### config.mk
export PLATFORM = asap7
export DESIGN_NAME = byte_unstriping_rx_flat
export DESIGN_NICKNAME = d
export VERILOG_FILES = /design/src/rtl/byte_unstriping_rx_if.sv /design/src/rtl/byte_unstriping_rx.sv /design/src/flat_wrapper.sv
export SDC_FILE = /design/constraint.sdc
export NUM_CORES = 1
export LEC_CHECK = 0
export ABC_AREA = 1
export CAP_MARGIN = 5
export CORE_MARGIN = 1.5
export CORE_UTILIZATION = 55
export CORNER = BC
export DETAILED_ROUTE_END_ITERATION = 8
export DONT_BUFFER_PORTS = 1
export HOLD_SLACK_MARGIN = 8.0
export PLACE_DENSITY_LB_ADDON = 0.05
export SLEW_MARGIN = 20
export SYNTH_ARGS = -nofsm -noshare
export SYNTH_HDL_FRONTEND = slang
export SYNTH_SLANG_ARGS = --single-unit
### constraint.sdc
# times in ps, capacitances in fF
create_clock -name clk -period 310 [get_ports clk]
set_input_delay 31 -clock clk [delete_from_list [all_inputs] [get_ports clk]]
set_output_delay 31 -clock clk [all_outputs]
set_load 5 [all_outputs]
### src/rtl/byte_unstriping_rx_if.sv
// -----------------------------------------------------------------------------
// byte_unstriping_rx_if
// Bus bundle for the receive-side byte un-striper.
//   valid_in  [LANES]        per-lane word qualifier       (master -> slave)
//   data_in   [LANES*WIDTH]  lane i at [i*WIDTH +: WIDTH]  (master -> slave)
//   data_out  [WIDTH]        reassembled word              (slave -> master)
//   valid_out                data_out carries a new word   (slave -> master)
//   lane_out  [clog2(LANES)] lane that supplied data_out   (slave -> master)
//   overflow                 sticky lane-word drop flag    (slave -> master)
//   aligned                  round-robin draining active   (slave -> master)
// -----------------------------------------------------------------------------
interface byte_unstriping_rx_if #(
  parameter int WIDTH = 8,
  parameter int LANES = 4
);
  localparam int LW = $clog2(LANES);

  logic [LANES-1:0]       valid_in;
  logic [LANES*WIDTH-1:0] data_in;
  logic [WIDTH-1:0]       data_out;
  logic                   valid_out;
  logic [LW-1:0]          lane_out;
  logic                   overflow;
  logic                   aligned;

  modport master (
    output valid_in, data_in,
    input  data_out, valid_out, lane_out, overflow, aligned
  );

  modport slave (
    input  valid_in, data_in,
    output data_out, valid_out, lane_out, overflow, aligned
  );
endinterface

### src/rtl/byte_unstriping_rx.sv
// -----------------------------------------------------------------------------
// byte_unstriping_rx
// Receive-side byte un-striper. Each lane pushes its words into a private
// FIFO; the lanes are then drained strictly round-robin (0,1,..,LANES-1,0,..)
// onto one registered output. The stream never skips a lane: if the lane
// whose turn it is has nothing queued, output stalls until it does.
//
// Ports:
//   clk    in   single clock, rising edge
//   reset  in   asynchronous, active-low reset
//   bus    slave modport of byte_unstriping_rx_if (valid_in, data_in in;
//          data_out, valid_out, lane_out, overflow, aligned out)
//
// Parameters: WIDTH bits per lane word, LANES lane count (2..16),
//             DEPTH entries per lane FIFO (power of two, >= 2).
//
// Build option BYTE_UNSTRIPE_ALIGN_EN:
//   defined   - leave IDLE only when every lane FIFO holds a word (deskew)
//   undefined - leave IDLE as soon as lane 0's FIFO holds a word
// -----------------------------------------------------------------------------
module byte_unstriping_rx #(
  parameter int WIDTH = 8,
  parameter int LANES = 4,
  parameter int DEPTH = 4
) (
  input  logic                  clk,
  input  logic                  reset,
  byte_unstriping_rx_if.slave   bus
);
  localparam int AW = $clog2(DEPTH);
  localparam int CW = AW + 1;
  localparam int LW = $clog2(LANES);

  typedef enum logic [0:0] {
    IDLE = 1'b0,
    RUN  = 1'b1
  } state_t;

  // FIFO storage and bookkeeping (count is one bit wider than the pointers
  // so that full and empty are distinguishable)
  logic [WIDTH-1:0] mem_r    [LANES][DEPTH];
  logic [AW-1:0]    wr_ptr_r [LANES];
  logic [AW-1:0]    rd_ptr_r [LANES];
  logic [CW-1:0]    count_r  [LANES];

  state_t           state_r;
  state_t           state_next_s;
  logic [LW-1:0]    rr_r;
  logic [LW-1:0]    rr_next_s;

  logic [LANES-1:0] nonempty_s;
  logic [LANES-1:0] full_s;
  logic [LANES-1:0] pop_lane_s;
  logic [LANES-1:0] push_s;
  logic [LANES-1:0] drop_s;
  logic             start_s;
  logic             drain_s;
  logic             pop_s;
  logic [WIDTH-1:0] head_s;

  logic [WIDTH-1:0] data_out_r;
  logic             valid_out_r;
  logic [LW-1:0]    lane_out_r;
  logic             overflow_r;
  logic             aligned_r;

  // Per-lane FIFO status flags
  always_comb begin
    nonempty_s = {LANES{1'b0}};
    full_s     = {LANES{1'b0}};
    for (int i = 0; i < LANES; i++) begin
      nonempty_s[i] = (count_r[i] != {CW{1'b0}});
      full_s[i]     = (count_r[i] == CW'(DEPTH));
    end
  end

  // Start condition and FSM next-state
  always_comb begin
`ifdef BYTE_UNSTRIPE_ALIGN_EN
    start_s = &nonempty_s;
`else
    start_s = nonempty_s[0];
`endif
    state_next_s = state_r;
    case (state_r)
      IDLE: begin
        if (start_s) begin
          state_next_s = RUN;
        end else begin
          state_next_s = IDLE;
        end
      end
      RUN:     state_next_s = RUN;
      default: state_next_s = IDLE;
    endcase
  end

  // Round-robin pop decision; draining begins in the same cycle the start
  // condition is seen so the first word appears two edges after it arrived
  always_comb begin
    drain_s   = (state_next_s == RUN);
    pop_s     = drain_s && nonempty_s[rr_r];
    head_s    = mem_r[rr_r][rd_ptr_r[rr_r]];
    rr_next_s = rr_r;
    if (pop_s) begin
      if (rr_r == LW'(LANES - 1)) begin
        rr_next_s = {LW{1'b0}};
      end else begin
        rr_next_s = rr_r + LW'(1);
      end
    end else begin
      rr_next_s = rr_r;
    end
  end

  // Per-lane push/drop: a full lane still accepts a word if it pops this cycle
  always_comb begin
    pop_lane_s = {LANES{1'b0}};
    push_s     = {LANES{1'b0}};
    drop_s     = {LANES{1'b0}};
    for (int i = 0; i < LANES; i++) begin
      pop_lane_s[i] = pop_s && (rr_r == LW'(i));
      push_s[i]     = bus.valid_in[i] && (!full_s[i] || pop_lane_s[i]);
      drop_s[i]     = bus.valid_in[i] && full_s[i] && !pop_lane_s[i];
    end
  end

  // FIFO data storage; contents need no reset since pointers define validity
  always_ff @(posedge clk) begin
    for (int i = 0; i < LANES; i++) begin
      if (push_s[i]) begin
        mem_r[i][wr_ptr_r[i]] <= bus.data_in[i*WIDTH +: WIDTH];
      end
    end
  end

  // FIFO pointers and occupancy
  always_ff @(posedge clk or negedge reset) begin
    if (!reset) begin
      for (int i = 0; i < LANES; i++) begin
        wr_ptr_r[i] <= {AW{1'b0}};
        rd_ptr_r[i] <= {AW{1'b0}};
        count_r[i]  <= {CW{1'b0}};
      end
    end else begin
      for (int i = 0; i < LANES; i++) begin
        if (push_s[i]) begin
          wr_ptr_r[i] <= wr_ptr_r[i] + AW'(1);
        end
        if (pop_lane_s[i]) begin
          rd_ptr_r[i] <= rd_ptr_r[i] + AW'(1);
        end
        case ({push_s[i], pop_lane_s[i]})
          2'b10:   count_r[i] <= count_r[i] + CW'(1);
          2'b01:   count_r[i] <= count_r[i] - CW'(1);
          default: count_r[i] <= count_r[i];
        endcase
      end
    end
  end

  // FSM state and round-robin lane pointer
  always_ff @(posedge clk or negedge reset) begin
    if (!reset) begin
      state_r <= IDLE;
      rr_r    <= {LW{1'b0}};
    end else begin
      state_r <= state_next_s;
      rr_r    <= rr_next_s;
    end
  end

  // Registered outputs; data_out and lane_out hold while valid_out is low
  always_ff @(posedge clk or negedge reset) begin
    if (!reset) begin
      data_out_r  <= {WIDTH{1'b0}};
      valid_out_r <= 1'b0;
      lane_out_r  <= {LW{1'b0}};
      overflow_r  <= 1'b0;
      aligned_r   <= 1'b0;
    end else begin
      if (pop_s) begin
        data_out_r  <= head_s;
        valid_out_r <= 1'b1;
        lane_out_r  <= rr_r;
      end else begin
        valid_out_r <= 1'b0;
      end
      overflow_r <= overflow_r | (|drop_s);
      aligned_r  <= (state_next_s == RUN);
    end
  end

  assign bus.data_out  = data_out_r;
  assign bus.valid_out = valid_out_r;
  assign bus.lane_out  = lane_out_r;
  assign bus.overflow  = overflow_r;
  assign bus.aligned   = aligned_r;

endmodule

### src/flat_wrapper.sv
// flat-port wrapper written by rule: the top's interface ports become plain ports
module byte_unstriping_rx_flat 
#(
  parameter int WIDTH = 8,
  parameter int LANES = 4,
  parameter int DEPTH = 4
)
  (clk, reset, bus_valid_in, bus_data_in, bus_data_out, bus_valid_out, bus_lane_out, bus_overflow, bus_aligned);
  byte_unstriping_rx_if #(.WIDTH(WIDTH), .LANES(LANES)) bus_i ();
  input  logic clk;
  input  logic reset;
  input wire logic [$bits(bus_i.valid_in)-1:0] bus_valid_in;
  input wire logic [$bits(bus_i.data_in)-1:0] bus_data_in;
  output wire logic [$bits(bus_i.data_out)-1:0] bus_data_out;
  output wire logic [$bits(bus_i.valid_out)-1:0] bus_valid_out;
  output wire logic [$bits(bus_i.lane_out)-1:0] bus_lane_out;
  output wire logic [$bits(bus_i.overflow)-1:0] bus_overflow;
  output wire logic [$bits(bus_i.aligned)-1:0] bus_aligned;
  assign bus_i.valid_in = bus_valid_in;
  assign bus_i.data_in = bus_data_in;
  assign bus_data_out = bus_i.data_out;
  assign bus_valid_out = bus_i.valid_out;
  assign bus_lane_out = bus_i.lane_out;
  assign bus_overflow = bus_i.overflow;
  assign bus_aligned = bus_i.aligned;
  byte_unstriping_rx #(.WIDTH(WIDTH), .LANES(LANES), .DEPTH(DEPTH)) u_core (.clk(clk), .reset(reset), .bus(bus_i));
endmodule
**Word level (Yosys, flattened, before mapping)**

Memory sizes are Yosys's and may differ from the RTL's.
Cells that the tools add are included.

- Memories: 1
- Logic and storage cells: 145
- Output and inout port bits: 13
- Flip-flop bits (word level): 43
- Bits in latches: 0
- Bits in read-only memories: 0
- Memory bits (writable): 128

Memory list:

| name | words | width | rd ports | clocked after memory_dff | wr ports | line | text |
|---|---|---|---|---|---|---|---|
| u_core.mem_r | 4 | 32 | 1 | 0 | 4 | byte_unstriping_rx.sv:41 | `logic [WIDTH-1:0] mem_r [LANES][DEPTH];` |

- Equality and inequality tests: 15
- Mux-type cells: 32
- Shift-type cells: 0
- Bitwise logic cells: 8
- Reductions and logical operators: 43
- Divide/modulo/power cells: 0
- $mul: 0
- $add $sub $neg: 17
- Order comparisons: 11

Operators with widths:

| kind | number |
|---|---|
| 2-to-1 mux 32 bit | 4 |
| demux 8 bit (select 2 bit) | 4 |
| 2-to-1 mux 8 bit | 6 |
| case mux 3 bit (2 select lines) | 4 |
| logical AND 1 bit | 21 |
| adder 2 x 1 -> 2 bit, second input constant | 9 |
| >= comparator 3 bit, second input constant | 6 |
| inverter 2 -> 3 bit | 6 |
| binary-select mux 8 bit (select 2 bit) | 1 |
| adder 3 x 1 -> 3 bit, second input constant | 4 |
| equality test 2 bit, second input constant | 6 |
| equality test 3 bit, second input constant | 4 |
| < comparator 3 x 1 -> 1 bit, second input constant | 4 |
| nonzero test 3 bit | 4 |
| subtractor 3 x 1 -> 3 bit, second input constant | 4 |
| equality test 2 x 1 -> 1 bit, second input constant | 5 |
| logical NOT 1 bit | 8 |
| nonzero test 2 bit | 4 |
| 2-to-1 mux 1 bit | 7 |
| 2-to-1 mux 2 bit | 3 |
| binary-select mux 2 bit (select 2 bit) | 1 |
| logical OR 1 bit | 4 |
| OR reduction 4 bit | 1 |
| < comparator 2 x 3 -> 1 bit, second input constant | 1 |
| 5 further kinds | 5 |

**Logic depth before layout (Yosys ltp)**

Gate-level depths: netlist of run 1.

- Depth in word-level cells: 9
- Mapped depth: 12
- Mapped depth without buffers: 10

**Worst setup path before layout of run 1**

Ideal clock, no wire load.

- Path type: flip-flop to flip-flop
- Start point: register u_core.count_r[6] (netlist name)
- End point: memory u_core.mem_r[1][6] (netlist name)
- Setup time: 10.8 ps
- Cell stages (with the launch flop): 12
- Data required time: 299.2 ps
- Clock period less this slack: 255.3 ps
- Setup slack: 54.7 ps
- Data arrival time: 244.5 ps
- Cell sequence: DFFASRHQNx1 > NAND2x1 > INVx1 > AOI21x1 > NOR2x1 > AOI21x1 > NAND2x2 > NAND2x2 > NAND3x2 > BUFx6f > NAND2x1 > OAI21x1

RTL lines:

| element | line | text |
|---|---|---|
| from (decl) | byte_unstriping_rx.sv:44 | `logic [CW-1:0] count_r [LANES];` |
| from (signal, indexed assignment) | byte_unstriping_rx.sv:143 | `count_r[i] <= {CW{1'b0}};` |
| from (signal, indexed assignment) | byte_unstriping_rx.sv:154 | `2'b10: count_r[i] <= count_r[i] + CW'(1);` |
| from (signal, indexed assignment) | byte_unstriping_rx.sv:155 | `2'b01: count_r[i] <= count_r[i] - CW'(1);` |
| to (decl) | byte_unstriping_rx.sv:41 |  |

==> results of run 1 <==
registers in the layout, summed over array words and instances, names as in the netlist:
signal	cells
u_core.rd_ptr_r	8
u_core.rr_r	2
u_core.bus.lane_out	2
u_core.state_r	1
u_core.bus.valid_out	1
u_core.bus.data_out	8
u_core.mem_r	128
u_core.bus.overflow	1
u_core.count_r	12
u_core.wr_ptr_r	8
what timing repair did:
action / CTS / global route
hold endpoints to repair: 191 / 0
setup endpoints to repair: 0 / 91
setup buffers: 0 / 23
hold buffers: 142 / 0
cells in the mapped netlist, drive strengths merged (18+ instances only):
master / count / area, um^2
INV: 181 / 7.95
DFFHQN: 128 / 37.3
NAND2: 127 / 11.6
OAI21: 120 / 14.0
NOR2: 61 / 5.39
DFFASRHQN: 43 / 16.3
AOI21: 40 / 4.67
BUF: 40 / 3.81
AO21: 37 / 3.24
AO22: 24 / 3.15
NAND3: 18 / 4.46
routing by layer:
layer | wire length (um) | GRT usage (%) | up-vias | share of wire (%)
M1 | - | - | 3335 | -
M2 | 981 | 21.2 | 4784 | 37
M3 | 1460 | 22.6 | 322 | 55
M4 | 182 | 2.37 | 47 | 6.8
M5 | 51 | 1.89 | 0 | 1.9
M6 | 0 | 0 | 0 | 0
M7 | 0 | 0 | - | 0
cells by family (layout without fill, tap and decap cells):
family	after synthesis	count (layout)	share of synthesized area, %
compound gates	266	266	25.5
flops	171	171	42.2
xor+xnor	23	23	2.90
simple gates	252	252	20.1
buf+inv	221	389	9.25
other cells	1	43	0.0344
where the power goes:
part           total, mW  internal, mW  switching [mW]  leakage [nW]
combinational       2.81          1.10            1.72          49.7
clock              0.795         0.400           0.395          5.22
sequential          1.82          1.58           0.239          25.2
total               5.42          3.08            2.35          80.2
final timing paths:
| check | slack [ps] | startpoint | to | depth (start not counted) |
|---|---|---|---|---|
| max in group asynchronous | 235 | reset | u_core.wr_ptr_r[0]$_DFFE_PN0P_ | 4 |
| worst max-delay path | 12 | u_core.rr_r[0]$_DFFE_PN0P_ | u_core.mem_r[1][4]$_DFFE_PP_ | 9 |
| min in group asynchronous | 18 | reset | u_core.bus.data_out[7]$_DFFE_PN0P_ | 3 |
| worst min register to register | 40 | u_core.count_r[1]$_DFFE_PN0P_ | u_core.count_r[1]$_DFFE_PN0P_ | 1 |
| worst min-delay path | 11 | bus_data_in[26] | u_core.mem_r[3][26]$_DFFE_PP_ | 5 |
| worst max register to register | 12 | u_core.rr_r[0]$_DFFE_PN0P_ | u_core.mem_r[1][4]$_DFFE_PP_ | 9 |
per-stage QoR:
step / utilization [%] / setup slack (ps) / TNS [ps] / hold WS, ps / instance area, um^2
global route: 65.9 / -0.0227 / -0.0227 / 8.56 / 149
global placement: 57.4 / 7.39 / 0 / 21.3 / 129
detailed placement: 57.4 / 3.31 / 0 / 21.5 / 129
finish: 65.9 / 12.2 / 0 / 10.7 / 149
CTS: 65.0 / 4.47 / 0 / 8.76 / 146
floorplan: - / 54.7 / 0 / 14.1 / 129
worst max-delay path, stage by stage, from the launching register on:
cell and delay [ps]:
DFFASRHQNx1 68, NAND2x2 20, AOI21x1 23, NOR2x1 15
AOI21x1 38, NAND2x2 20, NAND2x2 31, NAND3x2 27
BUFx3 26, OAI21x1 9
layout make-up:
class / count / area share, %
multi-input cells: 541 / 41.5
flip-flops and latches: 171 / 36.1
repair buffers: 176 / 9.13
inverters: 181 / 5.35
clock buffers: 19 / 2.64
well taps: 110 / 2.16
clock inverters: 13 / 1.91
tie cells: 43 / 1.27
==> impl_metrics.toml, run 1 <==
[timing]
clock_skew_ps = 5.73
hold_viol = 0
relSlewSlack_pct = 51.6
min_period_ps = 298
finalSetupViolations = 0
tightestPinTransition_ps = 155
fmax_mhz = 3360
fin_crit_sh_pct = 96.1
slew_violations = 0

[placement]
port_buffers = 0
dp_hpwl_mm = 1.95
place.gp.congestion = 0.571
dpl.cell_count = 1057

[final_layout]
layout_common_cells = "INVx1, BUFx2, DFFHQNx1"
fillers = 1122
final_nets = 1169
instances_no_fill = 1254
seq_area_um2 = 53.6
drive_gt1_share_pct = 24.4
final_common_cell = "INVx1"
area_growth_pct = 17.0
antenna_cells = 0
multi_input_area_um2 = 61.6

[cts]
htreeDepth = 4
clock_path_buffers = 2
path_clk_slew_ps = 14
clock_sinks = 171
cts.repair.resized = 0
numCtsBuffers = 17
cts-root-buf = "BUFx4"
cts_tree = "built"
clock_latency_ps = 65

[routing]
wl_mm = 2.68
wl_per_cell_um = 2.14
viasPerCell = 6.77
dr.pass1.iters = 2
ant_nets = 0
drt_iter0_drc = 128
vias = 8488
drc = 0

[outcome]
run_status = "complete, no violations"

[worst_setup_path]
critPathRequiredTime_ps = 362
arrival_ps = 350
path_class = "reg2reg"
start_kind = "register"
crit_path_end_kind = "register"
cp_max_fo = 16

[power_and_ir_drop]
p_leak_nw = 80.2
p_total_mw = 5.42
power_density_nw_per_um2 = 36500
ir_drop_uv = 14400

[floorplan]
die_width_um = 18.2
fp.dieH_um = 18.2
rows = 55
die-area_um2 = 331
core_area_um2 = 225
start_util_pct = 56.4
pin_count = 51

[synth]
synthArstFlopShare_pct = 25.1
ys.flop_type = "DFFHQNx1"
yosysWarnings = 1
syn_area_um2 = 127
syn_inst = 934
ys_ff_latch = 171
synth_cell_types = 32
syn-mean-instance-area_um2 = 0.136
seq_area_frac_synth_pct = 42.2

[global_routing]
grt_pass1_vias = 7835
grt_max_degree = 43
grt_pass1_wl_mm = 4.10
grt_overflow = 0
grt_usage_pct = 9.99

[run]
maxCapViolCount = 0

[worst_hold_path]
min_path_type = "in2reg"
Note: power is estimated with default switching activity, not from simulation.
==> inputs of run 2 (changes only) <==
- CELL_PAD_IN_SITES_DETAIL_PLACEMENT: not set -> 2
- CELL_PAD_IN_SITES_GLOBAL_PLACEMENT: not set -> 2
- CORE_UTILIZATION: 55 -> 43
==> impl_metrics.toml, run 2 (synthesis gave the netlist of run 1 again) <==
[outcome]
run_status = "complete, no violations"

[cts]
clock_path_buffers = 2
clock_sinks = 171
path_clk_slew_ps = 13
numCtsBuffers = 17
cts-root-buf = "BUFx4"
cts_tree = "built"
clock_latency_ps = 65
htreeDepth = 4

[timing]
hold_viol = 0
rsz0062_at_grt = "false"
relSlewSlack_pct = 49.8
fmax_mhz = 3390
tightestPinTransition_ps = 161
setup_slack_ps = 15.0
fin_crit_sh_pct = 95.2
timing.setup.tns_ps = 0
whs_ps = 8.57
min_period_ps = 295
slew_violations = 0
finalSetupViolations = 0
clock_skew_ps = 4.28

[floorplan]
die_width_um = 20.2
rows = 63
fp.dieH_um = 20.2
core_area_um2 = 292
start_util_pct = 43.5
die-area_um2 = 408
pin_count = 51

[routing]
dr.pass1.iters = 4
ant_nets = 0
drt_iter0_drc = 129
drc = 0
wl_per_cell_um = 2.46
wl_mm = 3.13
vias = 8494
viasPerCell = 6.68

[power_and_ir_drop]
p_leak_nw = 78.8
power_density_nw_per_um2 = 37400
ir_drop_uv = 9400

[final_layout]
area_growth_pct = 16.6
drive_gt1_share_pct = 24.5
largest_reg_flops = 128
layout_common_cells = "INVx1, BUFx2, DFFHQNx1"
post-route-cell-area_um2 = 148
antenna_cells = 0
final_common_cell = "INVx1"
final_nets = 1170
post-route-util_pct = 50.7

[global_routing]
grt_pass1_vias = 8862
grt_pass1_wl_mm = 4.85
grt_usage_pct = 9.56
grt_max_degree = 44
grt_overflow = 0

[worst_setup_path]
arrival_ps = 355
reg2reg_depth = 11
crit_path_start = "u_core.count_r[6]$_DFFE_PN0P_"
path_cells = "NAND2x1 -> INVx1 -> AOI21x1 -> NOR2x1 -> AOI21x1 -> NAND2x2 -> NAND2x2 -> NAND3x2 -> NAND2x1 -> OAI21x1 -> BUFx2"
critPathRequiredTime_ps = 370
crit_path_end_kind = "register"
path_class = "reg2reg"
worst_path_max_delay_cell = "DFFASRHQNx1"
max_stage_delay_ps = 50
start_kind = "register"
cp_max_fo = 17
worstReg2RegStart = "u_core.count_r[6]$_DFFE_PN0P_"

[placement]
place_area_um2 = 130
place.gp.congestion = 0.577
pre_cts_ws_ps = 7.65
dp_hpwl_mm = 2.24
port_buffers = 0

[run]
maxCapViolCount = 0

[worst_hold_path]
min_path_type = "in2async"
==> run 2: cell count changes in the layout (fill, tap and decap cells not counted), sizes merged <==
cell	change
CKINVDC	-6
BUF	+7
==> run 2: stage by stage <==
step,cells,power [mW]
finish,1271,5.54
global route,1271,5.75
CTS,1261,5.52
detailed placement,1076,4.57
global placement,1076,4.52
floorplan,976,4.28
==> run 2: where the power goes <==
group	total, mW	switching [mW]	leakage, nW	internal [mW]
Clock	0.842	0.332	5.65	0.511
Sequential	1.82	0.240	25.2	1.58
Combinational	2.88	1.77	48.0	1.11
==> run 2: cell type report <==
type	count	area, um^2
clock buffer	25	5.50
timing repair buffer	177	13.4
tap	126	3.67
tie	43	1.88
multi-input combinational	541	61.7
clock inverter	7	0.525
inverter	181	7.95
sequential	171	53.6
fill	1910	144
==> run 2: timing repair <==
action                                  in CTS  in global routing
hold buffers                               153                  5
gates resized for setup                      0                  1
endpoints found under the setup margin       0                 48
setup buffers                                0                  5
endpoints found under the hold margin      192                  7
==> run 2: layer usage <==
layer	vias up	routed length (um)	track usage, %
M2	4877	1150	19.4
M7	-	0	0
M4	51	135	2.08
M1	3334	-	-
M3	232	1760	22.2
M5	0	78	2.22
M6	0	0	0
==> run 2: worst paths after layout <==
check	to	slack, ps
worst min-delay path	u_core.wr_ptr_r[1]$_DFFE_PN0P_	9
worst min register to register	u_core.count_r[1]$_DFFE_PN0P_	40
worst max-delay path	u_core.mem_r[1][3]$_DFFE_PP_	15
max in group asynchronous	u_core.wr_ptr_r[5]$_DFFE_PN0P_	263
worst max register to register	u_core.mem_r[1][3]$_DFFE_PP_	15
min in group clk	u_core.mem_r[3][21]$_DFFE_PP_	12
==> run 2: worst max-delay path: cells and delay by family, from the launching register on <==
family / cells / cell delay, ps
AND/OR/NAND/NOR: 6 / 143
flip-flops: 1 / 50
AO/OA/AOI/OAI: 3 / 49
buffers and inverters: 2 / 34
==> inputs of run 3 (changes only) <==
- CORE_MARGIN: 1.5 -> 1
==> impl_metrics.toml, run 3 (synthesis gave the netlist of run 1 again) <==
[final_layout]
final_common_cell = "INVx1"
antenna_cells = 0
fillers = 1920
multi_input_area_um2 = 61.6
drive_gt1_share_pct = 26.1
instances_no_fill = 1296
final_nets = 1195
layout_common_cells = "INVx1, BUFx2, DFFHQNx1"
largest_reg_flops = 128
area_growth_pct = 18.1
post-route-util_pct = 51.5
seq_area_um2 = 53.6

[power_and_ir_drop]
p_leak_nw = 80.7
p_sw_share_pct = 42.1
seqPwrFrac_pct = 32.2
power_switching_mw = 2.36
clock_power_share_pct = 14.9
comb_power_share_pct = 52.8
ir_drop_uv = 10000
power_density_nw_per_um2 = 37400
p_total_mw = 5.61
p_int_mw = 3.25

[timing]
tightestPinTransition_ps = 157
min_period_ps = 293
rsz0062_at_grt = "false"
finalSetupViolations = 0
timing.setup.tns_ps = 0
fmax_mhz = 3410
slew_violations = 0
clock_skew_ps = 5.17
fin_crit_sh_pct = 94.6
whs_ps = 10.8
hold_viol = 0
relSlewSlack_pct = 50.9

[worst_setup_path]
path_buf_inv = 2
path_cells = "NAND2x1 -> INVx1 -> AOI21x1 -> NOR2x1 -> AOI21x1 -> NAND2x2 -> NAND2x2 -> NAND3x2 -> NAND2x1 -> OAI21x1 -> BUFx2"
cp_max_fo = 16
max_stage_delay_ps = 49
crit_path_start = "u_core.count_r[6]$_DFFE_PN0P_"
arrival_ps = 353
worst_path_dominant_cell_family = "simple AND/OR/NAND/NOR gates"
path_class = "reg2reg"
worst_path_max_delay_cell = "DFFASRHQNx1"
critPathRequiredTime_ps = 370
crit_path_end_kind = "register"
start_kind = "register"
worstReg2RegStart = "u_core.count_r[6]$_DFFE_PN0P_"

[routing]
wl_mm = 3.14
viasPerCell = 6.69
wl_per_cell_um = 2.42
drt_iter0_drc = 107
dr.pass1.iters = 4
ant_nets = 0
drc = 0
vias = 8667

[cts]
numCtsBuffers = 17
clock_latency_ps = 66
cts_tree = "built"
cts-root-buf = "BUFx4"
cts.repair.resized = 0
clock_sinks = 171
htreeDepth = 4
clock_path_buffers = 2
path_clk_slew_ps = 13

[global_routing]
grt_usage_pct = 10.7
grt_max_degree = 43
grt_pass1_vias = 8931
grt_overflow = 0
grt_pass1_wl_mm = 4.83

[floorplan]
fp.dieH_um = 19.2
start_util_pct = 43.6
core_area_um2 = 291
rows = 63
die-area_um2 = 368
pin_count = 51
die_width_um = 19.2

[placement]
place.gp.congestion = 0.537
dp_hpwl_mm = 2.17
dpl.cell_count = 1078
port_buffers = 0

[worst_hold_path]
min_path_type = "in2reg"
hp-start = "bus_data_in[7]"

[outcome]
run_status = "complete, no violations"

[run]
maxCapViolCount = 0
==> run 3: metal layers <==
| layer | GRT usage, % | wire length, um | vias to the layer above |
|---|---|---|---|
| M1 | - | - | 3384 |
| M2 | 20.6 | 1130 | 4976 |
| M3 | 26.2 | 1830 | 244 |
| M4 | 2.25 | 124 | 63 |
| M5 | 2.27 | 56 | 0 |
| M6 | 0 | 0 | 0 |
| M7 | 0 | 0 | - |
==> run 3: power groups by stage <==
| stage | clock network, mW | registers (mW) | logic (mW) |
|---|---|---|---|
| after CTS | 0.843 | 1.82 | 2.91 |
| final | 0.839 | 1.81 | 2.97 |
| after global routing | 0.870 | 1.83 | 3.11 |
| after detailed placement | 0 | 1.85 | 2.73 |
| after global placement | 0 | 1.84 | 2.67 |
| after floorplan | 0 | 1.80 | 2.48 |
==> run 3: tightest hold or removal path: stages <==
cell and delay [ps]:
BUFx2 11, BUFx2 13, BUFx2 16, AO21x1 16
==> run 3: final timing paths <==
check / to / slack [ps] / depth (start not counted)
min in group asynchronous: u_core.wr_ptr_r[4]$_DFFE_PN0P_ / 12 / 3
hold / removal: u_core.mem_r[0][23]$_DFFE_PP_ / 11 / 4
setup reg to reg: u_core.mem_r[2][13]$_DFFE_PP_ / 17 / 11
hold reg to reg: u_core.count_r[7]$_DFFE_PN0P_ / 41 / 1
max in group asynchronous: u_core.wr_ptr_r[6]$_DFFE_PN0P_ / 231 / 4
setup / recovery: u_core.mem_r[2][13]$_DFFE_PP_ / 17 / 11
==> run 3: what timing repair did <==
| item | CTS | global route |
|---|---|---|
| setup buffers | 0 | 14 |
| setup endpoints to repair | 0 | 10 |
| hold endpoints to repair | 192 | 0 |
| hold buffers | 172 | 0 |
==> run 3: layout make-up <==
class                           count  area share (%)
Tie cell                           43            1.25
Multi-Input combinational cell    541            41.1
Clock inverter                      5           0.301
Timing Repair Buffer              202            10.2
Tap cell                          126            2.45
Sequential cell                   171            35.7
Inverter                          181            5.30
Clock buffer                       27            3.68
==> run 3: metrics by stage <==
| stage | area (um^2) | setup slack, ps |
|---|---|---|
| floorplan | 129 | 54.7 |
| global placement | 130 | 23.3 |
| detailed placement | 130 | 20.1 |
| CTS | 149 | 8.31 |
| global route | 150 | 2.67 |
| finish | 150 | 16.6 |
